The PDK used here is ASAP7 with modified .lib files: the timing, capacitance and power values were changed, while the .lef, .gds and wire RC files are unchanged. All results below are for the modified .lib, and differ from what the original PDK gives.

File: config.mk
export PLATFORM = asap7
export DESIGN_NAME = pipeline_control_unit_flat
export DESIGN_NICKNAME = d
export VERILOG_FILES = /design/src/rtl/pipeline_control_unit_if.sv /design/src/rtl/pipeline_control_unit.sv /design/src/flat_wrapper.sv
export SDC_FILE = /design/constraint.sdc
export NUM_CORES = 1
export LEC_CHECK = 0
export ABC_AREA = 1
export BUFFER_PORTS_ARGS = -buffer_cell BUFx2_ASAP7_75t_R
export CELL_PAD_IN_SITES_DETAIL_PLACEMENT = 0
export CELL_PAD_IN_SITES_GLOBAL_PLACEMENT = 1
export CORE_MARGIN = 0.5
export CORE_UTILIZATION = 38
export CORNER = TC
export CTS_CLUSTER_DIAMETER = 8
export DETAILED_ROUTE_END_ITERATION = 6
export GPL_TIMING_DRIVEN = 0
export HOLD_SLACK_MARGIN = 6.0
export PLACE_DENSITY = 0.73
export SLEW_MARGIN = 10
export SYNTH_ARGS = -nofsm -noshare
export SYNTH_HDL_FRONTEND = slang
export SYNTH_SLANG_ARGS = --single-unit
export TC_NLDM_LIB_FILES = /design/modified/asap7sc7p5t_AO_RVT_TT_nldm_211120.lib /design/modified/asap7sc7p5t_INVBUF_RVT_TT_nldm_220122.lib /design/modified/asap7sc7p5t_OA_RVT_TT_nldm_211120.lib /design/modified/asap7sc7p5t_SIMPLE_RVT_TT_nldm_211120.lib /design/modified/asap7sc7p5t_SEQ_RVT_TT_nldm_220123.lib
File: constraint.sdc
# times in ps, capacitances in fF
create_clock -name i_clk -period 240 [get_ports i_clk]
set_clock_uncertainty 20 [all_clocks]
set_input_delay 24 -clock i_clk [delete_from_list [all_inputs] [get_ports i_clk]]
set_output_delay 24 -clock i_clk [all_outputs]
set_load 5 [all_outputs]
File: src/rtl/pipeline_control_unit_if.sv
// Opcode/hazard inputs and registered WB/MEM/EX control bundle at the ID->EX boundary.
interface pipeline_control_unit_if #(
  parameter int OP_CTR_BUS_SIZE = 6,
  parameter int OP_ALU_BUS_SIZE = 2
);
  logic [OP_CTR_BUS_SIZE-1:0] i_op;
  logic                       i_valid;
  logic                       i_stall;
  logic                       i_flush;

  logic                       o_wb_reg_write;
  logic                       o_wb_mem_to_reg;
  logic                       o_mem_branch;
  logic                       o_mem_branch_ne;
  logic                       o_mem_read;
  logic                       o_mem_write;
  logic                       o_ex_dest;
  logic                       o_ex_alu_src;
  logic [OP_ALU_BUS_SIZE-1:0] o_ex_alu_op;
  logic                       o_jump;
  logic                       o_valid;
  logic                       o_illegal;
  logic                       o_halt_pending;
  logic                       o_halted;

  modport master (
    output i_op, i_valid, i_stall, i_flush,
    input  o_wb_reg_write, o_wb_mem_to_reg, o_mem_branch, o_mem_branch_ne,
           o_mem_read, o_mem_write, o_ex_dest, o_ex_alu_src, o_ex_alu_op,
           o_jump, o_valid, o_illegal, o_halt_pending, o_halted
  );

  modport slave (
    input  i_op, i_valid, i_stall, i_flush,
    output o_wb_reg_write, o_wb_mem_to_reg, o_mem_branch, o_mem_branch_ne,
           o_mem_read, o_mem_write, o_ex_dest, o_ex_alu_src, o_ex_alu_op,
           o_jump, o_valid, o_illegal, o_halt_pending, o_halted
  );
endinterface

File: src/rtl/pipeline_control_unit.sv
// Registered main control for ID->EX: opcode decode, bubble insertion and HALT drain.
//   state   | meaning
//   S_RUN   | decode and issue, or bubble on flush/stall/invalid/illegal
//   S_DRAIN | bubbles while in-flight instructions retire; r_cnt counts down
//   S_HALTED| bubbles, o_halted high until reset
module pipeline_control_unit #(
  parameter int OP_CTR_BUS_SIZE = 6,
  parameter int OP_ALU_BUS_SIZE = 2,
  parameter int DRAIN_CYCLES    = 4
) (
  input  logic                    i_clk,
  input  logic                    i_reset,
  pipeline_control_unit_if.slave  bus
);

  localparam int CNT_W = $clog2(DRAIN_CYCLES + 1);

  localparam logic [OP_CTR_BUS_SIZE-1:0] OP_RTYPE = OP_CTR_BUS_SIZE'(6'b000000);
  localparam logic [OP_CTR_BUS_SIZE-1:0] OP_LW    = OP_CTR_BUS_SIZE'(6'b100011);
  localparam logic [OP_CTR_BUS_SIZE-1:0] OP_SW    = OP_CTR_BUS_SIZE'(6'b101011);
  localparam logic [OP_CTR_BUS_SIZE-1:0] OP_BEQ   = OP_CTR_BUS_SIZE'(6'b000100);
  localparam logic [OP_CTR_BUS_SIZE-1:0] OP_BNE   = OP_CTR_BUS_SIZE'(6'b000101);
  localparam logic [OP_CTR_BUS_SIZE-1:0] OP_ADDI  = OP_CTR_BUS_SIZE'(6'b001000);
  localparam logic [OP_CTR_BUS_SIZE-1:0] OP_J     = OP_CTR_BUS_SIZE'(6'b000010);
  localparam logic [OP_CTR_BUS_SIZE-1:0] OP_HALT  = OP_CTR_BUS_SIZE'(6'b111111);

  localparam logic [OP_ALU_BUS_SIZE-1:0] ALU_ADD    = OP_ALU_BUS_SIZE'(2'b00);
  localparam logic [OP_ALU_BUS_SIZE-1:0] ALU_SUB    = OP_ALU_BUS_SIZE'(2'b01);
  localparam logic [OP_ALU_BUS_SIZE-1:0] ALU_FUNCT  = OP_ALU_BUS_SIZE'(2'b10);
  localparam logic [OP_ALU_BUS_SIZE-1:0] ALU_ADDI   = OP_ALU_BUS_SIZE'(2'b11);

  typedef enum logic [1:0] {S_RUN, S_DRAIN, S_HALTED} state_t;

  typedef struct packed {
    logic                       reg_write;
    logic                       mem_to_reg;
    logic                       branch;
    logic                       branch_ne;
    logic                       mem_read;
    logic                       mem_write;
    logic                       ex_dest;
    logic                       alu_src;
    logic [OP_ALU_BUS_SIZE-1:0] alu_op;
    logic                       jump;
  } ctl_t;

  state_t     r_state, w_state_nxt;
  logic [CNT_W-1:0] r_cnt, w_cnt_nxt;
  ctl_t       r_ctl, w_ctl_nxt, w_dec;
  logic       r_valid, w_valid_nxt;
  logic       r_illegal, w_illegal_nxt;
  logic       r_halt_pending, r_halted;
  logic       w_known, w_is_halt;

  always_comb begin
    w_dec     = '0;
    w_known   = 1'b1;
    w_is_halt = 1'b0;
    case (bus.i_op)
      OP_RTYPE: begin
        w_dec.reg_write = 1'b1;
        w_dec.ex_dest   = 1'b1;
        w_dec.alu_op    = ALU_FUNCT;
      end
      OP_LW: begin
        w_dec.reg_write  = 1'b1;
        w_dec.mem_to_reg = 1'b1;
        w_dec.mem_read   = 1'b1;
        w_dec.alu_src    = 1'b1;
        w_dec.alu_op     = ALU_ADD;
      end
      OP_SW: begin
        w_dec.mem_write = 1'b1;
        w_dec.alu_src   = 1'b1;
        w_dec.alu_op    = ALU_ADD;
      end
      OP_BEQ: begin
        w_dec.branch = 1'b1;
        w_dec.alu_op = ALU_SUB;
      end
      OP_BNE: begin
        w_dec.branch    = 1'b1;
        w_dec.branch_ne = 1'b1;
        w_dec.alu_op    = ALU_SUB;
      end
      OP_ADDI: begin
        w_dec.reg_write = 1'b1;
        w_dec.alu_src   = 1'b1;
        w_dec.alu_op    = ALU_ADDI;
      end
      OP_J:    w_dec.jump = 1'b1;
      OP_HALT: w_is_halt  = 1'b1;
      default: w_known    = 1'b0;
    endcase
  end

  // Everything not explicitly issued below is a bubble.
  always_comb begin
    w_state_nxt   = r_state;
    w_cnt_nxt     = r_cnt;
    w_ctl_nxt     = '0;
    w_valid_nxt   = 1'b0;
    w_illegal_nxt = 1'b0;
    case (r_state)
      S_RUN: begin
        if (bus.i_flush || bus.i_stall || !bus.i_valid) begin
          w_state_nxt = S_RUN;
        end else if (w_is_halt) begin
          w_state_nxt = S_DRAIN;
          w_cnt_nxt   = CNT_W'(DRAIN_CYCLES - 1);
        end else if (!w_known) begin
          w_illegal_nxt = 1'b1;
        end else begin
          w_ctl_nxt   = w_dec;
          w_valid_nxt = 1'b1;
        end
      end
      S_DRAIN: begin
        if (r_cnt == '0) begin
          w_state_nxt = S_HALTED;
        end else begin
          w_cnt_nxt = r_cnt - CNT_W'(1);
        end
      end
      S_HALTED: w_state_nxt = S_HALTED;
      default:  w_state_nxt = S_RUN;
    endcase
  end

  always_ff @(posedge i_clk) begin
    if (i_reset) begin
      r_state        <= S_RUN;
      r_cnt          <= '0;
      r_ctl          <= '0;
      r_valid        <= 1'b0;
      r_illegal      <= 1'b0;
      r_halt_pending <= 1'b0;
      r_halted       <= 1'b0;
    end else begin
      r_state        <= w_state_nxt;
      r_cnt          <= w_cnt_nxt;
      r_ctl          <= w_ctl_nxt;
      r_valid        <= w_valid_nxt;
      r_illegal      <= w_illegal_nxt;
      r_halt_pending <= (w_state_nxt == S_DRAIN);
      r_halted       <= (w_state_nxt == S_HALTED);
    end
  end

  assign bus.o_wb_reg_write  = r_ctl.reg_write;
  assign bus.o_wb_mem_to_reg = r_ctl.mem_to_reg;
  assign bus.o_mem_branch    = r_ctl.branch;
  assign bus.o_mem_branch_ne = r_ctl.branch_ne;
  assign bus.o_mem_read      = r_ctl.mem_read;
  assign bus.o_mem_write     = r_ctl.mem_write;
  assign bus.o_ex_dest       = r_ctl.ex_dest;
  assign bus.o_ex_alu_src    = r_ctl.alu_src;
  assign bus.o_ex_alu_op     = r_ctl.alu_op;
  assign bus.o_jump          = r_ctl.jump;
  assign bus.o_valid         = r_valid;
  assign bus.o_illegal       = r_illegal;
  assign bus.o_halt_pending  = r_halt_pending;
  assign bus.o_halted        = r_halted;

endmodule
File: src/flat_wrapper.sv
// flat-port wrapper written by rule: the top's interface ports become plain ports
module pipeline_control_unit_flat 
#(
  parameter int OP_CTR_BUS_SIZE = 6,
  parameter int OP_ALU_BUS_SIZE = 2,
  parameter int DRAIN_CYCLES    = 4
)
  (i_clk, i_reset, bus_i_op, bus_i_valid, bus_i_stall, bus_i_flush, bus_o_wb_reg_write, bus_o_wb_mem_to_reg, bus_o_mem_branch, bus_o_mem_branch_ne, bus_o_mem_read, bus_o_mem_write, bus_o_ex_dest, bus_o_ex_alu_src, bus_o_ex_alu_op, bus_o_jump, bus_o_valid, bus_o_illegal, bus_o_halt_pending, bus_o_halted);
  pipeline_control_unit_if #(.OP_CTR_BUS_SIZE(OP_CTR_BUS_SIZE), .OP_ALU_BUS_SIZE(OP_ALU_BUS_SIZE)) bus_i ();
  input  logic i_clk;
  input  logic i_reset;
  input wire logic [$bits(bus_i.i_op)-1:0] bus_i_op;
  input wire logic [$bits(bus_i.i_valid)-1:0] bus_i_valid;
  input wire logic [$bits(bus_i.i_stall)-1:0] bus_i_stall;
  input wire logic [$bits(bus_i.i_flush)-1:0] bus_i_flush;
  output wire logic [$bits(bus_i.o_wb_reg_write)-1:0] bus_o_wb_reg_write;
  output wire logic [$bits(bus_i.o_wb_mem_to_reg)-1:0] bus_o_wb_mem_to_reg;
  output wire logic [$bits(bus_i.o_mem_branch)-1:0] bus_o_mem_branch;
  output wire logic [$bits(bus_i.o_mem_branch_ne)-1:0] bus_o_mem_branch_ne;
  output wire logic [$bits(bus_i.o_mem_read)-1:0] bus_o_mem_read;
  output wire logic [$bits(bus_i.o_mem_write)-1:0] bus_o_mem_write;
  output wire logic [$bits(bus_i.o_ex_dest)-1:0] bus_o_ex_dest;
  output wire logic [$bits(bus_i.o_ex_alu_src)-1:0] bus_o_ex_alu_src;
  output wire logic [$bits(bus_i.o_ex_alu_op)-1:0] bus_o_ex_alu_op;
  output wire logic [$bits(bus_i.o_jump)-1:0] bus_o_jump;
  output wire logic [$bits(bus_i.o_valid)-1:0] bus_o_valid;
  output wire logic [$bits(bus_i.o_illegal)-1:0] bus_o_illegal;
  output wire logic [$bits(bus_i.o_halt_pending)-1:0] bus_o_halt_pending;
  output wire logic [$bits(bus_i.o_halted)-1:0] bus_o_halted;
  assign bus_i.i_op = bus_i_op;
  assign bus_i.i_valid = bus_i_valid;
  assign bus_i.i_stall = bus_i_stall;
  assign bus_i.i_flush = bus_i_flush;
  assign bus_o_wb_reg_write = bus_i.o_wb_reg_write;
  assign bus_o_wb_mem_to_reg = bus_i.o_wb_mem_to_reg;
  assign bus_o_mem_branch = bus_i.o_mem_branch;
  assign bus_o_mem_branch_ne = bus_i.o_mem_branch_ne;
  assign bus_o_mem_read = bus_i.o_mem_read;
  assign bus_o_mem_write = bus_i.o_mem_write;
  assign bus_o_ex_dest = bus_i.o_ex_dest;
  assign bus_o_ex_alu_src = bus_i.o_ex_alu_src;
  assign bus_o_ex_alu_op = bus_i.o_ex_alu_op;
  assign bus_o_jump = bus_i.o_jump;
  assign bus_o_valid = bus_i.o_valid;
  assign bus_o_illegal = bus_i.o_illegal;
  assign bus_o_halt_pending = bus_i.o_halt_pending;
  assign bus_o_halted = bus_i.o_halted;
  pipeline_control_unit #(.OP_CTR_BUS_SIZE(OP_CTR_BUS_SIZE), .OP_ALU_BUS_SIZE(OP_ALU_BUS_SIZE), .DRAIN_CYCLES(DRAIN_CYCLES)) u_core (.i_clk(i_clk), .i_reset(i_reset), .bus(bus_i));
endmodule
File: asap7_excerpts/config.mk
# From asap7/config.mk (excerpt)
# The design's config.mk overrides what is set with ?=.
export DONT_USE_CELLS          = *x1p*_ASAP7* *xp*_ASAP7*
export DONT_USE_CELLS          += SDF* ICG*
export MIN_ROUTING_LAYER       ?= M2
export MIN_CLK_ROUTING_LAYER   ?= M4
export MAX_ROUTING_LAYER       ?= M7
File: asap7_excerpts/tech.lef
# From asap7/lef/asap7_tech_1x_201209.lef (excerpt)
LAYER M1
  TYPE ROUTING ;
  DIRECTION VERTICAL ;
  PITCH 0.036 ;
  WIDTH 0.018 ;
END M1
LAYER M2
  TYPE ROUTING ;
  DIRECTION HORIZONTAL ;
  WIDTH 0.018 ;
  PITCH 0.045 0.036 ;
END M2
LAYER M3
  TYPE ROUTING ;
  DIRECTION VERTICAL ;
  PITCH 0.036 ;
  WIDTH 0.018 ;
END M3
LAYER M4
  TYPE ROUTING ;
  DIRECTION HORIZONTAL ;
  PITCH 0.048 ;
  WIDTH 0.024 ;
END M4
LAYER M5
  TYPE ROUTING ;
  DIRECTION VERTICAL ;
  PITCH 0.048 ;
  WIDTH 0.024 ;
END M5
LAYER M6
  TYPE ROUTING ;
  DIRECTION HORIZONTAL ;
  PITCH 0.064 ;
  WIDTH 0.032 ;
END M6
LAYER M7
  TYPE ROUTING ;
  DIRECTION VERTICAL ;
  PITCH 0.064 ;
  WIDTH 0.032 ;
  TYPE ROUTING ;
  DIRECTION VERTICAL ;
END M7
# From asap7/lef/asap7sc7p5t_28_R_1x_220121a.lef (excerpt)
SITE asap7sc7p5t
  CLASS CORE ;
  SIZE 0.054 BY 0.270 ;
END asap7sc7p5t
File: asap7_excerpts/setRC.tcl
# From asap7/setRC.tcl (excerpt)
# kohm/um and fF/um, for estimates until the routed wires are extracted.
set_layer_rc -layer M2 -resistance 4.62311E-02 -capacitance 1.84542E-01
set_layer_rc -layer M3 -resistance 3.63251E-02 -capacitance 1.53955E-01
set_layer_rc -layer M4 -resistance 2.03083E-02 -capacitance 1.89434E-01
set_layer_rc -layer M5 -resistance 1.93005E-02 -capacitance 1.71593E-01
set_layer_rc -layer M6 -resistance 1.18619E-02 -capacitance 1.76146E-01
set_layer_rc -layer M7 -resistance 1.25311E-02 -capacitance 1.47030E-01
set_wire_rc -signal -resistance 3.23151E-02 -capacitance 1.73323E-01
set_wire_rc -clock -resistance 5.13971E-02 -capacitance 1.44549E-01
File: asap7_excerpts/modified/cells.lib
/* modified .lib: these are not the original PDK's values */
/* An excerpt, not the whole library; the values are the modified ones that the flow read. Cells:
   for some kinds of gate, the type with the most total area after synthesis (run 1). It also covers
   part of the worst setup path after layout (run 1). Some of that path's arcs have their delay
   table, with only the index points near the path's slews and loads. The other tables are samples,
   cut to their first index points. Units and nominal conditions, the same in each file, are given
   once. Everything else is left out. */
/* /design/modified/asap7sc7p5t_AO_RVT_TT_nldm_211120.lib (modified) */
library (asap7sc7p5t_AO_RVT_TT_nldm_211120) {
  delay_model : table_lookup;
  capacitive_load_unit (1,ff);
  leakage_power_unit : "1pW";
  time_unit : "1ps";
  voltage_unit : "1V";
  input_threshold_pct_fall : 50;
  input_threshold_pct_rise : 50;
  nom_voltage : 0.7;
  output_threshold_pct_fall : 50;
  output_threshold_pct_rise : 50;
  slew_lower_threshold_pct_fall : 10;
  slew_lower_threshold_pct_rise : 10;
  slew_upper_threshold_pct_fall : 90;
  slew_upper_threshold_pct_rise : 90;
  lu_table_template (delay_template_7x7_x1) {
    variable_1 : input_net_transition;
    variable_2 : total_output_net_capacitance;
  }
  cell (AOI21x1_ASAP7_75t_R) {
    area : 0.11664;
    leakage_power () {
      value : 62.2099;
    }
    pin (Y) {
      direction : output;
      function : "(!A1 * !B) + (!A2 * !B)";
      timing () {
        related_pin : "A1";
        timing_sense : negative_unate;
        timing_type : combinational;
        cell_rise (delay_template_7x7_x1) {
          index_1 ("5, 10");
          index_2 ("0.36, 0.72");
          values ( \
            "8.79967, 10.4453", \
            "10.1429, 11.7729" \
          );
        }
      }
    }
    pin (A1) {
      direction : input;
      capacitance : 1.61315;
    }
    pin (A2) {
      direction : input;
      capacitance : 1.39677;
    }
    pin (B) {
      direction : input;
      capacitance : 1.64484;
    }
  }
}
/* /design/modified/asap7sc7p5t_INVBUF_RVT_TT_nldm_220122.lib (modified) */
library (asap7sc7p5t_INVBUF_RVT_TT_nldm_211120) {
  lu_table_template (delay_template_7x7_x1) {
    variable_1 : input_net_transition;
    variable_2 : total_output_net_capacitance;
  }
  power_lut_template (power_template_7x7_x1) {
    variable_1 : input_transition_time;
    variable_2 : total_output_net_capacitance;
  }
  cell (BUFx6f_ASAP7_75t_R) {
    area : 0.1458;
    leakage_power () {
      value : 343.788;
    }
    pin (Y) {
      direction : output;
      function : "A";
      timing () {
        related_pin : "A";
        timing_sense : positive_unate;
        timing_type : combinational;
        cell_rise (delay_template_7x7_x1) {
          index_1 ("5, 10");
          index_2 ("2.88, 5.76, 11.52");
          values ( \
            "17.0391, 19.8481, 24.781", \
            "19.0471, 21.8502, 26.7902" \
          );
        }
      }
    }
    pin (A) {
      direction : input;
      capacitance : 1.17881;
    }
  }
  cell (INVx1_ASAP7_75t_R) {
    area : 0.04374;
    leakage_power () {
      value : 37.8575;
    }
    pin (Y) {
      direction : output;
      function : "!A";
      internal_power () {
        related_pin : "A";
        rise_power (power_template_7x7_x1) {
          index_1 ("5, 10, 20");
          index_2 ("0.72, 1.44, 2.88");
          values ( \
            "0.0972608, 0.0998056, 0.101525", \
            "0.0929896, 0.0953904, 0.0961256", \
            "0.091492, 0.0930096, 0.0960264" \
          );
        }
      }
    }
    pin (A) {
      direction : input;
      capacitance : 0.663323;
    }
  }
  cell (INVx6_ASAP7_75t_R) {
    area : 0.11664;
    pin (Y) {
      direction : output;
      function : "!A";
      timing () {
        related_pin : "A";
        timing_sense : negative_unate;
        timing_type : combinational;
        cell_fall (delay_template_7x7_x1) {
          index_1 ("20, 40");
          index_2 ("5.76, 11.52, 23.04");
          values ( \
            "12.9861, 17.8264, 25.5031", \
            "17.1191, 23.6805, 33.3928" \
          );
        }
      }
    }
    pin (A) {
      direction : input;
      capacitance : 3.72621;
    }
  }
}
/* /design/modified/asap7sc7p5t_OA_RVT_TT_nldm_211120.lib (modified) */
library (asap7sc7p5t_OA_RVT_TT_nldm_211120) {
  lu_table_template (delay_template_7x7_x1) {
    variable_1 : input_net_transition;
    variable_2 : total_output_net_capacitance;
  }
  cell (OAI21x1_ASAP7_75t_R) {
    area : 0.11664;
    leakage_power () {
      value : 92.4561;
    }
    pin (Y) {
      direction : output;
      function : "(!A1 * !A2) + (!B)";
      timing () {
        related_pin : "A1";
        timing_sense : negative_unate;
        timing_type : combinational;
        cell_rise (delay_template_7x7_x1) {
          index_1 ("5, 10");
          index_2 ("0.72, 1.44, 2.88");
          values ( \
            "14.1543, 18.0585, 25.807", \
            "16.2326, 20.176, 27.9733" \
          );
        }
      }
    }
    pin (A1) {
      direction : input;
      capacitance : 1.3905;
    }
    pin (A2) {
      direction : input;
      capacitance : 1.19062;
    }
    pin (B) {
      direction : input;
      capacitance : 1.56336;
    }
  }
}
/* /design/modified/asap7sc7p5t_SIMPLE_RVT_TT_nldm_211120.lib (modified) */
library (asap7sc7p5t_SIMPLE_RVT_TT_nldm_211120) {
  lu_table_template (delay_template_7x7_x1) {
    variable_1 : input_net_transition;
    variable_2 : total_output_net_capacitance;
  }
  power_lut_template (power_template_7x7_x1) {
    variable_1 : input_transition_time;
    variable_2 : total_output_net_capacitance;
  }
  cell (AND2x2_ASAP7_75t_R) {
    area : 0.08748;
    leakage_power () {
      value : 137.803;
    }
    pin (Y) {
      direction : output;
      function : "(A * B)";
      timing () {
        related_pin : "B";
        timing_sense : positive_unate;
        timing_type : combinational;
        cell_rise (delay_template_7x7_x1) {
          index_1 ("20, 40, 80");
          index_2 ("1.44, 2.88, 5.76");
          values ( \
            "23.3674, 26.8388, 32.9393", \
            "28.31, 31.8663, 38.037", \
            "34.8475, 38.4426, 44.6604" \
          );
        }
      }
    }
    pin (A) {
      direction : input;
      capacitance : 0.575158;
    }
    pin (B) {
      direction : input;
      capacitance : 0.626323;
    }
  }
  cell (AND3x4_ASAP7_75t_R) {
    area : 0.20412;
    pin (Y) {
      direction : output;
      function : "(A * B * C)";
      timing () {
        related_pin : "A";
        timing_sense : positive_unate;
        timing_type : combinational;
        cell_rise (delay_template_7x7_x1) {
          index_1 ("20, 40");
          index_2 ("2.88, 5.76, 11.52");
          values ( \
            "28.7975, 32.8755, 39.6708", \
            "34.1523, 38.1818, 45.0896" \
          );
        }
      }
    }
    pin (A) {
      direction : input;
      capacitance : 1.18394;
    }
    pin (B) {
      direction : input;
      capacitance : 1.13388;
    }
    pin (C) {
      direction : input;
      capacitance : 1.1719;
    }
  }
  cell (NAND2x1_ASAP7_75t_R) {
    area : 0.08748;
    leakage_power () {
      value : 61.1278;
    }
    pin (Y) {
      direction : output;
      function : "(!A) + (!B)";
      timing () {
        related_pin : "A";
        timing_sense : negative_unate;
        timing_type : combinational;
        cell_rise (delay_template_7x7_x1) {
          index_1 ("5, 10");
          index_2 ("0.72, 1.44");
          values ( \
            "10.5846, 13.6081", \
            "12.3343, 15.4571" \
          );
        }
      }
    }
    pin (A) {
      direction : input;
      capacitance : 1.20802;
    }
    pin (B) {
      direction : input;
      capacitance : 1.2082;
    }
  }
  cell (NOR2x1_ASAP7_75t_R) {
    area : 0.08748;
    pin (Y) {
      direction : output;
      function : "(!A * !B)";
      timing () {
        related_pin : "B";
        timing_sense : negative_unate;
        timing_type : combinational;
        cell_rise (delay_template_7x7_x1) {
          index_1 ("5, 10, 20");
          index_2 ("0.72, 1.44, 2.88");
          values ( \
            "8.38433, 11.3862, 17.2051", \
            "9.90772, 12.984, 18.7398", \
            "12.5235, 16.1417, 22.0555" \
          );
        }
      }
    }
    pin (A) {
      direction : input;
      capacitance : 1.00136;
    }
    pin (B) {
      direction : input;
      capacitance : 1.01718;
    }
  }
  cell (NOR3x1_ASAP7_75t_R) {
    area : 0.16038;
    leakage_power () {
      value : 70.2645;
    }
    pin (Y) {
      direction : output;
      function : "(!A * !B * !C)";
      timing () {
        related_pin : "C";
        timing_sense : negative_unate;
        timing_type : combinational;
        cell_rise (delay_template_7x7_x1) {
          index_1 ("10, 20");
          index_2 ("0.72, 1.44");
          values ( \
            "13.7575, 16.7267", \
            "16.1124, 19.1844" \
          );
        }
      }
      internal_power () {
        related_pin : "C";
        rise_power (power_template_7x7_x1) {
          index_1 ("5, 10");
          index_2 ("0.72, 1.44, 2.88");
          values ( \
            "0.750989, 0.752065, 0.754623", \
            "0.747193, 0.749798, 0.751487" \
          );
        }
      }
    }
    pin (A) {
      direction : input;
      capacitance : 1.31584;
    }
    pin (B) {
      direction : input;
      capacitance : 1.27821;
    }
    pin (C) {
      direction : input;
      capacitance : 1.2352;
    }
  }
  cell (XOR2x2_ASAP7_75t_R) {
    area : 0.16038;
    leakage_power () {
      value : 203.401;
    }
    pin (Y) {
      direction : output;
      function : "(A * !B) + (!A * B)";
      timing () {
        related_pin : "A";
        timing_sense : positive_unate;
        timing_type : combinational;
        when : "!B";
        cell_rise (delay_template_7x7_x1) {
          index_1 ("5, 10");
          index_2 ("1.44, 2.88");
          values ( \
            "35.6119, 41.6515", \
            "37.4768, 43.5123" \
          );
        }
      }
    }
    pin (A) {
      direction : input;
      capacitance : 1.3168;
    }
    pin (B) {
      direction : input;
      capacitance : 1.39;
    }
  }
}
/* /design/modified/asap7sc7p5t_SEQ_RVT_TT_nldm_220123.lib (modified) */
library (asap7sc7p5t_SEQ_RVT_TT_nldm_220123) {
  lu_table_template (delay_template_7x7) {
    variable_1 : input_net_transition;
    variable_2 : total_output_net_capacitance;
  }
  power_lut_template (passive_power_template_7x1) {
    variable_1 : input_transition_time;
  }
  cell (DFFHQNx1_ASAP7_75t_R) {
    area : 0.2916;
    leakage_power () {
      value : 234.332;
    }
    pin (QN) {
      direction : output;
      function : "IQN";
      timing () {
        related_pin : "CLK";
        timing_sense : non_unate;
        timing_type : rising_edge;
        cell_rise (delay_template_7x7) {
          index_1 ("40, 80");
          index_2 ("1.44, 2.88");
          values ( \
            "87.0134, 98.1334", \
            "97.4126, 108.539" \
          );
        }
      }
    }
    pin (CLK) {
      direction : input;
      capacitance : 0.674125;
      internal_power () {
        when : "(!D * !QN)";
        fall_power (passive_power_template_7x1) {
          index_1 ("5, 10, 20");
          values ( \
            "0.510715, 0.50766, 0.50241" \
          );
        }
      }
    }
    pin (D) {
      direction : input;
      capacitance : 0.793527;
    }
    ff (IQN,IQNN) {
      clocked_on : "CLK";
      next_state : "!D";
    }
  }
}
(results with the modified .lib)
Word level (Yosys, flattened, before mapping):

Cells that the tools add are included.

* bits of input ports: 11
* logic and storage cells: 67
* register bits: 19

* add/sub/neg operators: 1
* reduce and logical (&&, ||, !) cells: 14
* equal/unequal tests: 14
* bitwise operators: 2
* mux-type cells: 21

Operator list (number)
* $eq A6 B6 Y1 const B: 3
* $eq A6 B3 Y1 const B: 2
* $mux W1: 12
* $pmux W2 S3: 2
* $mux W3: 3
* $reduce_or A8 Y1: 1
* $eq A6 B2 Y1 const B: 1
* $eq A6 B4 Y1 const B: 1
* $logic_not A6 Y1: 1
* $mux W2: 3
* $pmux W3 S2: 1
* $reduce_or A3 Y1: 2
* $reduce_or A5 Y1: 1
* $eq A2 B1 Y1 const B: 2
* $eq A2 B2 Y1 const B: 2
* $ne A2 B2 Y1 const B: 2
* $reduce_and A4 Y1: 1
* $reduce_or A4 Y1: 1
* $logic_not A3 Y1: 1
* $sub A3 B1 Y3 const B: 1
* $logic_not A2 Y1: 1
* $logic_or A1 B1 Y1: 2
* $ne A2 B1 Y1 const B: 1
* $not A1 Y1: 2
* 3 further kinds: 3

Logic depth before layout (Yosys ltp):

Gate-level depths: netlist (run 1).

* depth in word-level cells: 6
* gate-level depth with buffers: 7

Least setup slack after synthesis (run 1):

Ideal clock, no wire load.

* path type: flip-flop to flip-flop
* from: register u_core.r_state[0]
* to: register u_core.r_cnt[2]
* data required time: 190.3 ps
* cell stages (with the launch flop): 8
* data arrival time: 237.8 ps
* path slack: -47.6 ps
* buffers on the path: 0
* path through: DFFHQNx1 > INVx2 > NAND2x1 > INVx1 > AND2x2 > INVx1 > AOI21x1 > NOR3x1

* word-level cells in the longest chain between the ends: 3
* elaborated cells between the ends (all ways): 8
* classes of those cells: eq/ne: 4; mux: 1; reduce/logical: 3

RTL lines
* start: declaration: RTL line pipeline_control_unit.sv:47 `state_t r_state, w_state_nxt;`
* start signal: assignment: RTL line pipeline_control_unit.sv:140 `r_state <= w_state_nxt;`
* $eq A2 B1 Y1 / $logic_not A2 Y1 (equally long branches): RTL line pipeline_control_unit.sv:104 `case (r_state)`
* $ne A2 B2 Y1 (no source line), or another cell as far along
* $reduce_and A4 Y1 (no source line)
* end signal: assignment: RTL line pipeline_control_unit.sv:141 `r_cnt <= w_cnt_nxt;`
* end: declaration: RTL line pipeline_control_unit.sv:48 `logic [CNT_W-1:0] r_cnt, w_cnt_nxt;`

Parallel ways exist; a longest one is shown, timed or not.
A chain may end at the register's enable or synchronous reset.

Final worst setup path (run 1):

* from: register u_core.r_state[0]
* to: register u_core.r_ctl (netlist bit u_core.bus.o_jump)

* word-level cells in the longest chain between the ends: 3

RTL lines
* $logic_not A2 Y1: RTL line pipeline_control_unit.sv:104
* $not A1 Y1 (no source line)
* $reduce_or A5 Y1 (no source line)
* end signal: assignment: RTL line pipeline_control_unit.sv:142 `r_ctl <= w_ctl_nxt;`
* end: declaration: RTL line pipeline_control_unit.sv:49 `ctl_t r_ctl, w_ctl_nxt, w_dec;`

Every way passes these cells.

The excerpt's cells in the synthesized netlist (run 1):

Instances and area
* DFFHQNx1: number 17, area of all instances 4.957 sq um
* NOR3x1: number 14, area of all instances 2.245 sq um
* INVx1: number 24, area of all instances 1.050 sq um
* NAND2x1: number 10, area of all instances 0.875 sq um
* NOR2x1: number 10, area of all instances 0.875 sq um
* AOI21x1: number 5, area of all instances 0.583 sq um
* BUFx6f: number 4, area of all instances 0.583 sq um
* AND2x2: number 4, area of all instances 0.350 sq um
* AND3x4: number 1, area of all instances 0.204 sq um
* XOR2x2: number 1, area of all instances 0.160 sq um
* OAI21x1: number 1, area of all instances 0.117 sq um
* types not in the excerpt (11): number 26, area of all instances 3.193 sq um
* total: number 117, area of all instances 15.192 sq um

Cell delays on the worst setup path of the routed design (run 1):

With extracted wires. A load is pins plus wire; the timer also models wire resistance, so a delay can differ from the table's value at that load.

* path type: flip-flop to flip-flop
* launch clock arrival: 57.6 ps

Arcs
* DFFHQNx1: timing arc CLK -> QN, edge in and out rise -> rise, input wire delay 0.0 ps, input transition 48.5 ps, fanout 2, output load 2.08 fF, cell delay 94.1 ps
* AND2x2: timing arc B -> Y, edge in and out rise -> rise, input wire delay 0.2 ps, input transition 42.9 ps, fanout 2, output load 2.00 fF, cell delay 30.1 ps
* INVx2: timing arc A -> Y, edge in and out rise -> fall, input wire delay 0.1 ps, input transition 14.7 ps, fanout 2, output load 1.74 fF, cell delay 10.5 ps
* NOR2x1: timing arc B -> Y, edge in and out fall -> rise, input wire delay 0.1 ps, input transition 11.3 ps, fanout 2, output load 1.99 fF, cell delay 15.5 ps
* AND3x4: timing arc A -> Y, edge in and out rise -> rise, input wire delay 0.2 ps, input transition 22.7 ps, fanout 5, output load 9.34 fF, cell delay 37.3 ps
* INVx6: timing arc A -> Y, edge in and out rise -> fall, input wire delay 0.9 ps, input transition 29.6 ps, fanout 5, output load 6.70 fF, cell delay 15.5 ps
* NOR3x1: timing arc C -> Y, edge in and out fall -> rise, input wire delay 0.5 ps, input transition 18.5 ps, fanout 1, output load 0.90 fF, cell delay 16.5 ps

* data arrival time: 279.3 ps
* data required time: 257.5 ps
* path slack: -21.9 ps

(results with the modified .lib)
==> summary.md, run 1 <==
| Metric | Value |
|---|---|
| Run status | `finished with violations` |
| Violated checks | `negative setup slack` |
| Main combinational cell family by area after synthesis | `simple AND/OR/NAND/NOR gates` |
| Post-synthesis adder-cell area fraction | `0%` |
| Internal power consumption | `~110 uW` |
| Switching part of the total | `32.8%` |
| Proportion of synthesized chip area in sequential cells | `about a third` |
| Num CTS Buffers | `3` |
| Area of the core region | `38.9 sq um` |
| Post-synthesis compound-gate area fraction | `roughly 6.3%` |
| Leakage power total | `17.8 nW` |
| Count of input and output buffers | `21` |
| Startpoint of the worst hold path | `bus_i_flush` |
| Final period utilization | `109%` |
| Final critical delay including setup and external delays | `262 ps` |
| Critical Path RT | `257 ps` |
| Final antenna-violating net count | `0` |
| Vertical extent of the die | `around 7.3 um` |
| Clk Latency, worst-skew pair | `58 ps` |
| Setup repair after global routing missed its margin | `true` |
| Biggest fanout along the worst timing path | `5` |
| Endpoints failing hold | `0` |
| Post-synthesis area per instance | `0.130 sq um` |
| Via-to-Cell Ratio | `4.39` |
| Netlist Area Pre-Place | `15.2 sq um` |
| Startpoint of the lowest-slack register-to-register path | `u_core.r_state[0]` |
| Setup TNS | `-284 ps` |
| TritonCTS clock tree | `built` |
| Crit path kind | `reg2reg` |
| Starting DRC count in detailed routing | `17` |
| Launch point of the worst path | `u_core.r_state[0]` |
| Family with the most delay on the worst path | `simple AND/OR/NAND/NOR gates` |
| Slew at the pin closest to its max-slew limit | `~76 ps` |
| Number of top-level pins | `26` |
| Critical R2R Capture | `u_core.bus.o_jump` |
| Normalized max-slew margin | `76.4%` |
| Clock tree root driver cell | `BUFx2_ASAP7_75t_R` |
| Switching Power | `53.7 uW` |
| Clock Pin Slew Worst Setup and Hold Paths | `48 ps` |
| Synthesis-to-finish area growth | `41.8%` |
| Worst Setup Start Kind | `register` |
| Final estimated routing congestion in global placement | `0.482` |
| Fraction of the mapped netlist area in simple logic gates | `a little under half` |
| Critical Path Max Stage Delay | `94 ps` |
| Total of warnings raised by yosys | `1` |
| Final Setup Violations | `19` |
| Power density cells | `7600 nW/um^2` |
| Cell-by-cell listing of the critical path | `AND2x2 > INVx2 > NOR2x1 > AND3x4 > INVx6 > NOR3x1` |
| NumNets Final | `184` |
| Most frequent standard cell in the layout excluding fill and tap cells | `BUFx2_ASAP7_75t_R` |
| Final hold slack | `5.41 ps` |
| DRT Wirelength | `roughly 210 um` |
| Number of buffer and inverter instances along the worst setup path | `2` |
| Achievable clock frequency | `around 3.8 GHz` |
| Number of nets in the synthesized netlist | `128` |
| Gate power share | `19.5%` |
| Overflow after GRT | `0` |
| Synth unique cells | `22` |
| Worst Hold Class | `in2reg` |
| Diode insertion count for antenna repair | `0` |
| Depth of the worst register-to-register path | `6` |
| Worst vdd rail ir drop | `2.67 mV` |
| Initial Utilization | `around two fifths` |
| Setup slack after layout | `-21.9 ps` |
| Die area | `53.6 sq um` |
| Critical path destination | `u_core.bus.o_jump` |
| Arrival time of data at the critical path endpoint | `between 200 and 300 ps` |
| Total number of clock tree sinks | `17` |
| Number of gates on the worst path with buffers counted | `6` |
| Relative contribution of sequential cells to total power | `45.3%` |
| Register bit total from synthesis | `17` |
| Share of layout cells above drive strength 1 | `51.2%` |
| GRT Util Overall | `5.72%` |
| Via count of the first global-routing pass | `969` |
| Die span in x | `between 7 and 8 um` |
| Maximum number of pins on one net before global-route repair | `12` |
| Register bank with the most flops | `u_core.r_cnt` |
| Flop-to-flop setup slack | `-22 ps` |
| Endpoint type of the worst setup path | `register` |
| Top library cells by usage in the layout, fill and taps aside | `BUFx2_ASAP7_75t_R (36), INVx1_ASAP7_75t_R (21), BUFx3_ASAP7_75t_R (18), DFFHQNx1_ASAP7_75t_R (17), NOR3x1_ASAP7_75t_R (14)` |
| Routed wire per std cell | `~0.96 um` |
| Hpwl dp | `roughly 160 um` |
| Length of the first detailed-routing pass in iterations | `2` |
| Clock buffer depth | `2` |
| Total via count in the routed design | `957` |
| Standard-cell rows | `23` |
| Count of final max-slew check failures | `0` |
| # Max-Cap Violations | `0` |
| Crit-path slowest cell | `DFFHQNx1_ASAP7_75t_R` |
| DRC viols | `0` |
| Parity-gate share of the synthesized area counting xor and xnor cells | `1.06%` |
| Wire length of the first global-routing pass | `between 300 and 400 um` |
| Cells after synthesis | `117` |
| Power share of the clock group | `about a third` |
| Number of flip-flops in the largest register | `3` |
| H-Tree Depth | `1` |
==> stage by stage <==
| stage | std cells | power, mW | cell area [sq um] | util (%) | worst slack (ps) |
|---|---|---|---|---|---|
| 3_5_place_dp | 184 | 0.103 | 18.3 | 47.1 | -37.5 |
| 3_3_place_gp | 184 | 0.102 | 18.3 | 47.1 | -37.2 |
| 6_report | 218 | 0.164 | 21.5 | 55.4 | -21.9 |
| 4_1_cts | 216 | 0.164 | 21.3 | 54.6 | -22.5 |
| 2_1_floorplan | 117 | 0.0976 | 15.5 | - | -28.9 |
| 5_1_grt | 218 | 0.168 | 21.5 | 55.4 | -28.9 |
==> power groups by stage <==
stage	Combinational, mW	Sequential (mW)	Clock [mW]
floorplan	0.0199	0.0777	0
global placement	0.0248	0.0777	0
detailed placement	0.0249	0.0777	0
CTS	0.0319	0.0742	0.0582
global route	0.0330	0.0743	0.0608
finish	0.0319	0.0742	0.0576
==> what timing repair did <==
item | 4_1_cts | 5_1_grt
endpoints found under the hold margin | 14 | 0
pin swaps | 3 | 2
hold buffers | 18 | 0
resized for setup | 14 | 5
cloned | 1 | 0
endpoints found under the setup margin | 19 | 24
setup buffers | 9 | 3
==> cells by family after synthesis <==
group | Yosys count
xor gates and xnor gates | 1
DFF | 17
buffers and inverters | 35
AOI/OAI and AO/OA | 9
and+or+nand+nor | 55
==> routing by layer <==
metal | routed length (um) | track usage, %
M2 | 86 | 12.4
M3 | 103 | 11.7
M4 | 10 | 0.896
M5 | 9 | 2.85
M6 | 0 | 0
M7 | 0 | 0
==> layout make-up <==
class	count	area (sq um)
fillers	213	17.4
multi-input cells	65	8.49
flip-flops and latches	17	4.96
repair buffers	50	4.02
inverters	27	1.34
well taps	46	1.34
plain buffers	8	0.977
clock buffers	3	0.219
clock inverters	1	0.102
repair inverters	1	0.102
==> worst min path at each step <==
stage	slack, ps	endpoint	cells after the start
2_1_floorplan	30	u_core.r_state[0]	2
3_3_place_gp	34	u_core.r_state[0]	2
3_5_place_dp	35	u_core.r_state[0]	2
4_1_cts	6	u_core.r_cnt[1]	6
5_1_grt	6	u_core.bus.o_mem_branch	5
6_report	5	u_core.r_cnt[1]	6
==> synth_stat cells (all sizes together) <==
library cell	number	share of area, %
NOR3	15	17
OAI21	1	0.77
AND2	6	4.2
NAND2	13	8.6
AND3	2	1.9
INV	27	8.2
NAND3	5	5.3
AO21	3	1.7
XOR2	1	1.1
AOI21	5	3.8
DFFHQN	17	33
AND4	1	0.67
NOR2	13	8.6
BUF	8	5.8
==> worst min-delay path, cell delays in order <==
cell and delay [ps]:
BUFx2_ASAP7_75t_R 16, NOR2x1_ASAP7_75t_R 14, NAND3x1_ASAP7_75t_R 21, NOR2x2_ASAP7_75t_R 14
NOR2x2_ASAP7_75t_R 13, AOI21x1_ASAP7_75t_R 11
Power figures use the tool's default switching activity.
==> inputs of run 2 (changes only) <==
- ABC_CLOCK_PERIOD_IN_PS: not set -> 240
- CTS_BUF_LIST: not set -> BUFx8_ASAP7_75t_R BUFx16f_ASAP7_75t_R
(results with the modified .lib)
==> summary.md, run 2 (synthesis gave the netlist of run 1 again) <==
| Metric | Value |
|---|---|
| Routed wire per std cell | `0.951 um (-0.78%)` |
| Filler cells | `215 (+0.94%)` |
| Clock tree root driver cell | `BUFx8_ASAP7_75t_R` |
| Overflow after GRT | `0 (unchanged)` |
| Maximum number of pins on one net before global-route repair | `12 (unchanged)` |
| Area of the core region | `38.9 sq um (unchanged)` |
| Setup slack after layout | `-12.3 ps (+9.62 ps)` |
| Vertical extent of the die | `7.32 um (unchanged)` |
| Leakage power total | `16.6 nW (-6.8%)` |
| Slew at the pin closest to its max-slew limit | `76.8 ps (+1.23 ps)` |
| Die span in x | `7.32 um (unchanged)` |
| Setup TNS | `-102 ps (+182 ps)` |
| Clock buffer depth | `2 (unchanged)` |
| Arrival time of data at the critical path endpoint | `267 ps (-12 ps)` |
| Via-to-Cell Ratio | `4.49 (+2.2%)` |
| Family with the most delay on the worst path | `simple AND/OR/NAND/NOR gates` |
| Setup repair after global routing missed its margin | `true` |
| Achievable clock frequency | `3.96 GHz (+3.8%)` |
| Number of flip-flops in the largest register | `3 (unchanged)` |
| Endpoint type of the worst setup path | `register` |
| Detail Route M3 WL | `94 um (-8.7%)` |
| Final antenna-violating net count | `0 (unchanged)` |
| Crit-path slowest cell | `DFFHQNx1_ASAP7_75t_R` |
| Initial Utilization | `39.1% (unchanged)` |
| Count of input and output buffers | `21 (unchanged)` |
| Final estimated routing congestion in global placement | `0.482 (unchanged)` |
| Critical Path Max Stage Delay | `84 ps (-10 ps)` |
| Placed cell count | `184 (unchanged)` |
| Endpoints failing hold | `0 (unchanged)` |
| Number of top-level pins | `26 (unchanged)` |
| Most frequent standard cell in the layout excluding fill and tap cells | `BUFx2_ASAP7_75t_R` |
| Biggest fanout along the worst timing path | `5 (unchanged)` |
| GRT Util Overall | `5.44% (-0.27 points)` |
| Wire length on M2 | `83 um (-3.5%)` |
| Starting DRC count in detailed routing | `10 (-7)` |
| Count of final max-slew check failures | `0 (unchanged)` |
| Hpwl dp | `161 um (unchanged)` |
| Synthesis-to-finish area growth | `36.5%` |
| Num CTS Buffers | `3 (unchanged)` |
| Share of layout cells above drive strength 1 | `47.2% (-4.0 points)` |
| Cell-by-cell listing of the critical path | `AND2x2 > INVx2 > NOR2x1 > AND3x4 > INVx6 > NOR3x1` |
| M4 wirelength from detailed routing | `9 um (-10%)` |
| Combined flip-flop and latch cell area | `4.96 sq um (unchanged)` |
| Total number of clock tree sinks | `17 (unchanged)` |
| Total via count in the routed design | `920 (-3.9%)` |
| Standard-cell rows | `23 (unchanged)` |
| NumNets Final | `171 (-7.1%)` |
| Final period utilization | `105% (-4.0 points)` |
| Top library cells by usage in the layout, fill and taps aside | `BUFx2_ASAP7_75t_R (28), INVx1_ASAP7_75t_R (21), DFFHQNx1_ASAP7_75t_R (17), NOR3x1_ASAP7_75t_R (14), BUFx3_ASAP7_75t_R (11)` |
| Worst vdd rail ir drop | `3.66 mV (+37%)` |
| H-Tree Depth | `1 (unchanged)` |
| Die area | `53.6 sq um (unchanged)` |
| Clock Pin Slew Worst Setup and Hold Paths | `21 ps (-28 ps)` |
| Critical Path RT | `255 ps (-3 ps)` |
| # Max-Cap Violations | `0 (unchanged)` |
| Filler-free cell count of the finished design | `205 (-6.0%)` |
| Final Setup Violations | `11 (-8)` |
| Final critical delay including setup and external delays | `252 ps (-9.62 ps)` |
| Worst Setup Start Kind | `register` |
| Violated checks | `negative setup slack` |
| Run status | `finished with violations` |
| Crit path kind | `reg2reg` |
| Wire length of the first global-routing pass | `361 um (-4.7%)` |
| TritonCTS clock tree | `built` |
| Number of buffer and inverter instances along the worst setup path | `2 (unchanged)` |
| Via count of the first global-routing pass | `898 (-7.3%)` |
| Normalized max-slew margin | `76.0% (-0.38 points)` |
| Worst Hold Class | `in2reg` |
| Power density cells | `9810 nW/um^2 (+29%)` |
| DRT Wirelength | `195 um (-6.7%)` |
| Total area of multi-input combinational cells | `8.49 sq um (unchanged)` |
| Length of the first detailed-routing pass in iterations | `2 (unchanged)` |
| DRC viols | `0 (unchanged)` |
| Diode insertion count for antenna repair | `0 (unchanged)` |
| Register bank with the most flops | `u_core.r_cnt` |
| Clk Latency, worst-skew pair | `53 ps (-5 ps)` |
[run 2: repair_timing]
action / CTS / global route
hold buffers: 8 / 0
cloned: 1 / 0
pin swaps: 4 / 1
gates resized for setup: 10 / 3
setup endpoints to repair: 19 / 18
setup buffers: 8 / 0
hold endpoints to repair: 14 / 0
[run 2: metal layers]
metal / part of all wire (%) / global-route usage (%)
M4: 4.6 / 0.814
M5: 4.1 / 2.76
M2: 43 / 12.5
M7: 0 / 0
M3: 48 / 10.5
M6: 0 / 0
[run 2: per-stage QoR]
stage                     area, sq um  utilization, %  setup slack, ps  power (mW)  hold WS, ps
after global routing             20.7            53.3            -20.1       0.207         9.74
after CTS                        20.7            53.1            -13.1       0.204         7.63
after global placement           18.3            47.1            -37.2       0.102         34.4
after floorplan                  15.5               -            -28.9      0.0976         30.2
after detailed placement         18.3            47.1            -37.5       0.103         35.2
final                            20.7            53.3            -12.3       0.203         7.63
[run 2: final cells by class]
class / count / area share [%]
Clock inverter: 1 / 0.492
Tap cell: 46 / 6.47
Timing Repair inverter: 1 / 0.492
Inverter: 27 / 6.47
Sequential cell: 17 / 23.9
Multi-Input combinational cell: 65 / 40.9
Clock buffer: 3 / 2.53
Timing Repair Buffer: 37 / 14.3
Buffer: 8 / 4.36
[run 2: where the power goes]
group | leakage (nW) | internal, mW | switching, mW
Combinational | 12.1 | 0.0129 | 0.0157
Clock | 0.696 | 0.0615 | 0.0386
Sequential | 3.79 | 0.0745 | 0.0000916
[run 2: final timing paths]
path,slack (ps),cells past startpoint,startpoint,end
worst max register to register,-12,6,u_core.r_state[0],u_core.bus.o_mem_branch
worst max-delay path,-12,6,u_core.r_state[0],u_core.bus.o_mem_branch
worst min register to register,73,2,u_core.r_cnt[1],u_core.r_cnt[1]
worst min-delay path,8,4,bus_i_op[4],u_core.bus.o_mem_branch
[run 2: tightest hold or removal path, cell delays in order]
cell	delay [ps]
BUFx2_ASAP7_75t_R	22
NOR3x1_ASAP7_75t_R	13
NAND2x1_ASAP7_75t_R	20
NOR3x1_ASAP7_75t_R	19
==> inputs of run 3 (changes only) <==
- CELL_PAD_IN_SITES_DETAIL_PLACEMENT: 0 -> not set
- CELL_PAD_IN_SITES_GLOBAL_PLACEMENT: 1 -> not set
- CORE_UTILIZATION: 38 -> 49
- SKIP_LAST_GASP: not set -> 1
(results with the modified .lib)
==> summary.md, run 3 (synthesis gave the netlist of run 1 again) <==
| Metric | Value |
|---|---|
| Clock buffer depth | `2 (unchanged)` |
| Worst vdd rail ir drop | `6.62 mV (+81%)` |
| # Max-Cap Violations | `0 (unchanged)` |
| Final Setup Violations | `11 (unchanged)` |
| Maximum number of pins on one net before global-route repair | `11 (-1)` |
| Length of the first detailed-routing pass in iterations | `2 (unchanged)` |
| Initial Utilization | `51.1% (+12 points)` |
| Arrival time of data at the critical path endpoint | `273 ps (+6 ps)` |
| Critical R2R Capture | `u_core.bus.o_illegal` |
| Top library cells by usage in the layout, fill and taps aside | `BUFx2_ASAP7_75t_R (28), INVx1_ASAP7_75t_R (21), DFFHQNx1_ASAP7_75t_R (17), NOR3x1_ASAP7_75t_R (14), BUFx3_ASAP7_75t_R (11)` |
| NumNets Final | `172 (+0.58%)` |
| Die area | `43.1 sq um (-20%)` |
| Setup TNS | `-122 ps (-19.8 ps)` |
| Total via count in the routed design | `950 (+3.3%)` |
| Overflow after GRT | `0 (unchanged)` |
| Num CTS Buffers | `3 (unchanged)` |
| Wire length of the first global-routing pass | `360 um (-0.28%)` |
| Leakage power total | `16.6 nW (+0.38%)` |
| Power density cells | `9700 nW/um^2 (-1.0%)` |
| Startpoint of the lowest-slack register-to-register path | `u_core.r_state[0]` |
| Die span in x | `6.57 um (-10%)` |
| Final critical delay including setup and external delays | `254 ps (+1.38 ps)` |
| Routed wire per std cell | `0.995 um (+4.6%)` |
| Critical Path RT | `259 ps (+4 ps)` |
| Clock tree root driver cell | `BUFx8_ASAP7_75t_R` |
| Worst Hold Class | `in2reg` |
| Via count of the first global-routing pass | `942 (+4.9%)` |
| Synthesis-to-finish area growth | `35.8%` |
| Most frequent standard cell in the layout excluding fill and tap cells | `BUFx2_ASAP7_75t_R` |
| Endpoint type of the worst setup path | `register` |
| Crit path kind | `reg2reg` |
| Final antenna-violating net count | `0 (unchanged)` |
| Final period utilization | `106% (+0.57 points)` |
| Starting DRC count in detailed routing | `4 (-6)` |
| Diode insertion count for antenna repair | `0 (unchanged)` |
| DRT Wirelength | `199 um (+2.1%)` |
| Vertical extent of the die | `6.57 um (-10%)` |
| Total number of clock tree sinks | `17 (unchanged)` |
| Clk Latency, worst-skew pair | `52 ps (about the same)` |
| GRT Util Overall | `6.33% (+0.88 points)` |
| Number of top-level pins | `26 (unchanged)` |
| TritonCTS clock tree | `built` |
| Number of flip-flops in the largest register | `3 (unchanged)` |
| Hold endpoint | `u_core.r_cnt[1]` |
| Flop-to-flop setup slack | `-14 ps (about the same)` |
| Worst Setup Start Kind | `register` |
| Count of input and output buffers | `21 (unchanged)` |
| Number of cells traversed by the worst hold path | `5 (+1)` |
| Setup slack after layout | `-13.6 ps (-1.38 ps)` |
| DRC viols | `0 (unchanged)` |
| Crit-path slowest cell | `DFFHQNx1_ASAP7_75t_R` |
| Final estimated routing congestion in global placement | `0.475 (-1.5%)` |
| Achievable clock frequency | `3.94 GHz (-0.54%)` |
| Via-to-Cell Ratio | `4.75 (+5.8%)` |
| Normalized max-slew margin | `75.9% (-0.12 points)` |
| Share of layout cells above drive strength 1 | `47.5% (+0.33 points)` |
| Standard-cell rows | `20 (-13%)` |
| Cell-by-cell listing of the critical path | `AND2x2 > INVx2 > NOR2x1 > AND3x4 > BUFx6f > AND2x4` |
| Critical Path Max Stage Delay | `83 ps (about the same)` |
| Depth of the worst register-to-register path | `6 (unchanged)` |
| Count of final max-slew check failures | `0 (unchanged)` |
| Number of buffer and inverter instances along the worst setup path | `2 (unchanged)` |
| Startpoint of the worst hold path | `bus_i_valid` |
| Register bank with the most flops | `u_core.r_cnt` |
| Endpoints failing hold | `0 (unchanged)` |
| H-Tree Depth | `1 (unchanged)` |
| Area of the core region | `29.7 sq um (-24%)` |
| Clock Pin Slew Worst Setup and Hold Paths | `19 ps (-2 ps)` |
| Dpl ws | `-38.6 ps (-1.03 ps)` |
| Run status | `finished with violations` |
| Hpwl dp | `153 um (-5.2%)` |
| Setup repair after global routing missed its margin | `true` |
| Slew at the pin closest to its max-slew limit | `77.2 ps (+0.375 ps)` |
| Biggest fanout along the worst timing path | `5 (unchanged)` |
| Violated checks | `negative setup slack` |
| Family with the most delay on the worst path | `simple AND/OR/NAND/NOR gates` |
[run 3: worst register-to-register path, stage delays in order (launching register included)]
cell and delay [ps]:
DFFHQNx1_ASAP7_75t_R 83, AND2x2_ASAP7_75t_R 30, INVx2_ASAP7_75t_R 11, NOR2x1_ASAP7_75t_R 16, AND3x4_ASAP7_75t_R 38, BUFx6f_ASAP7_75t_R 25, AND2x4_ASAP7_75t_R 17
[run 3: cell type report]
| class | instances | area, sq um |
|---|---|---|
| timing repair inverter | 1 | 0.102 |
| clock buffer | 3 | 0.525 |
| buffer | 7 | 0.831 |
| fill | 141 | 9.11 |
| tap | 40 | 1.17 |
| inverter | 27 | 1.33 |
| sequential | 17 | 4.96 |
| timing repair buffer | 39 | 3.16 |
| multi-input combinational | 65 | 8.49 |
| clock inverter | 1 | 0.0729 |
[run 3: worst max path at each step]
stage	startpoint	endpoint	slack [ps]	depth (start not counted)
floorplan	u_core.bus.o_halted	u_core.bus.o_ex_alu_src	-29	6
global placement	u_core.bus.o_halted	u_core.bus.o_ex_alu_src	-36	6
detailed placement	u_core.bus.o_halted	u_core.bus.o_ex_alu_src	-39	6
CTS	u_core.r_state[0]	u_core.bus.o_ex_dest	-13	6
global route	u_core.r_state[0]	u_core.bus.o_jump	-22	6
finish	u_core.r_state[0]	u_core.bus.o_illegal	-14	6
[run 3: metrics by stage]
stage / hold WS (ps) / power, mW / util [%] / instances / cell area, sq um
final: 9.93 / 0.200 / 69.4 / 200 / 20.6
after CTS: 9.27 / 0.201 / 69.0 / 200 / 20.5
after detailed placement: 35.0 / 0.103 / 61.0 / 178 / 18.2
after global placement: 34.3 / 0.102 / 61.0 / 178 / 18.2
after global routing: 12.7 / 0.204 / 69.4 / 200 / 20.6
after floorplan: 30.2 / 0.0976 / - / 117 / 15.5
[run 3: power breakdown]
part	switching (mW)	internal [mW]
combinational	0.0160	0.0135
sequential	0.0000736	0.0747
clock	0.0352	0.0607
[run 3: metal layers]
layer / up-vias / wire (um) / GRT usage, %
M1: 432 / - / -
M4: 11 / 9 / 0.794
M5: 0 / 7 / 2.75
M7: - / 0 / 0
M6: 0 / 0 / 0
M2: 473 / 84 / 14.0
M3: 34 / 97 / 13.3
[run 3: repair_timing]
| action | in CTS | in global routing |
|---|---|---|
| pin swaps | 3 | 1 |
| hold buffers | 9 | 0 |
| hold endpoints to repair | 14 | 0 |
| setup endpoints to repair | 18 | 19 |
| setup buffers | 8 | 1 |
| gates cloned | 1 | 0 |
| resized for setup | 8 | 4 |
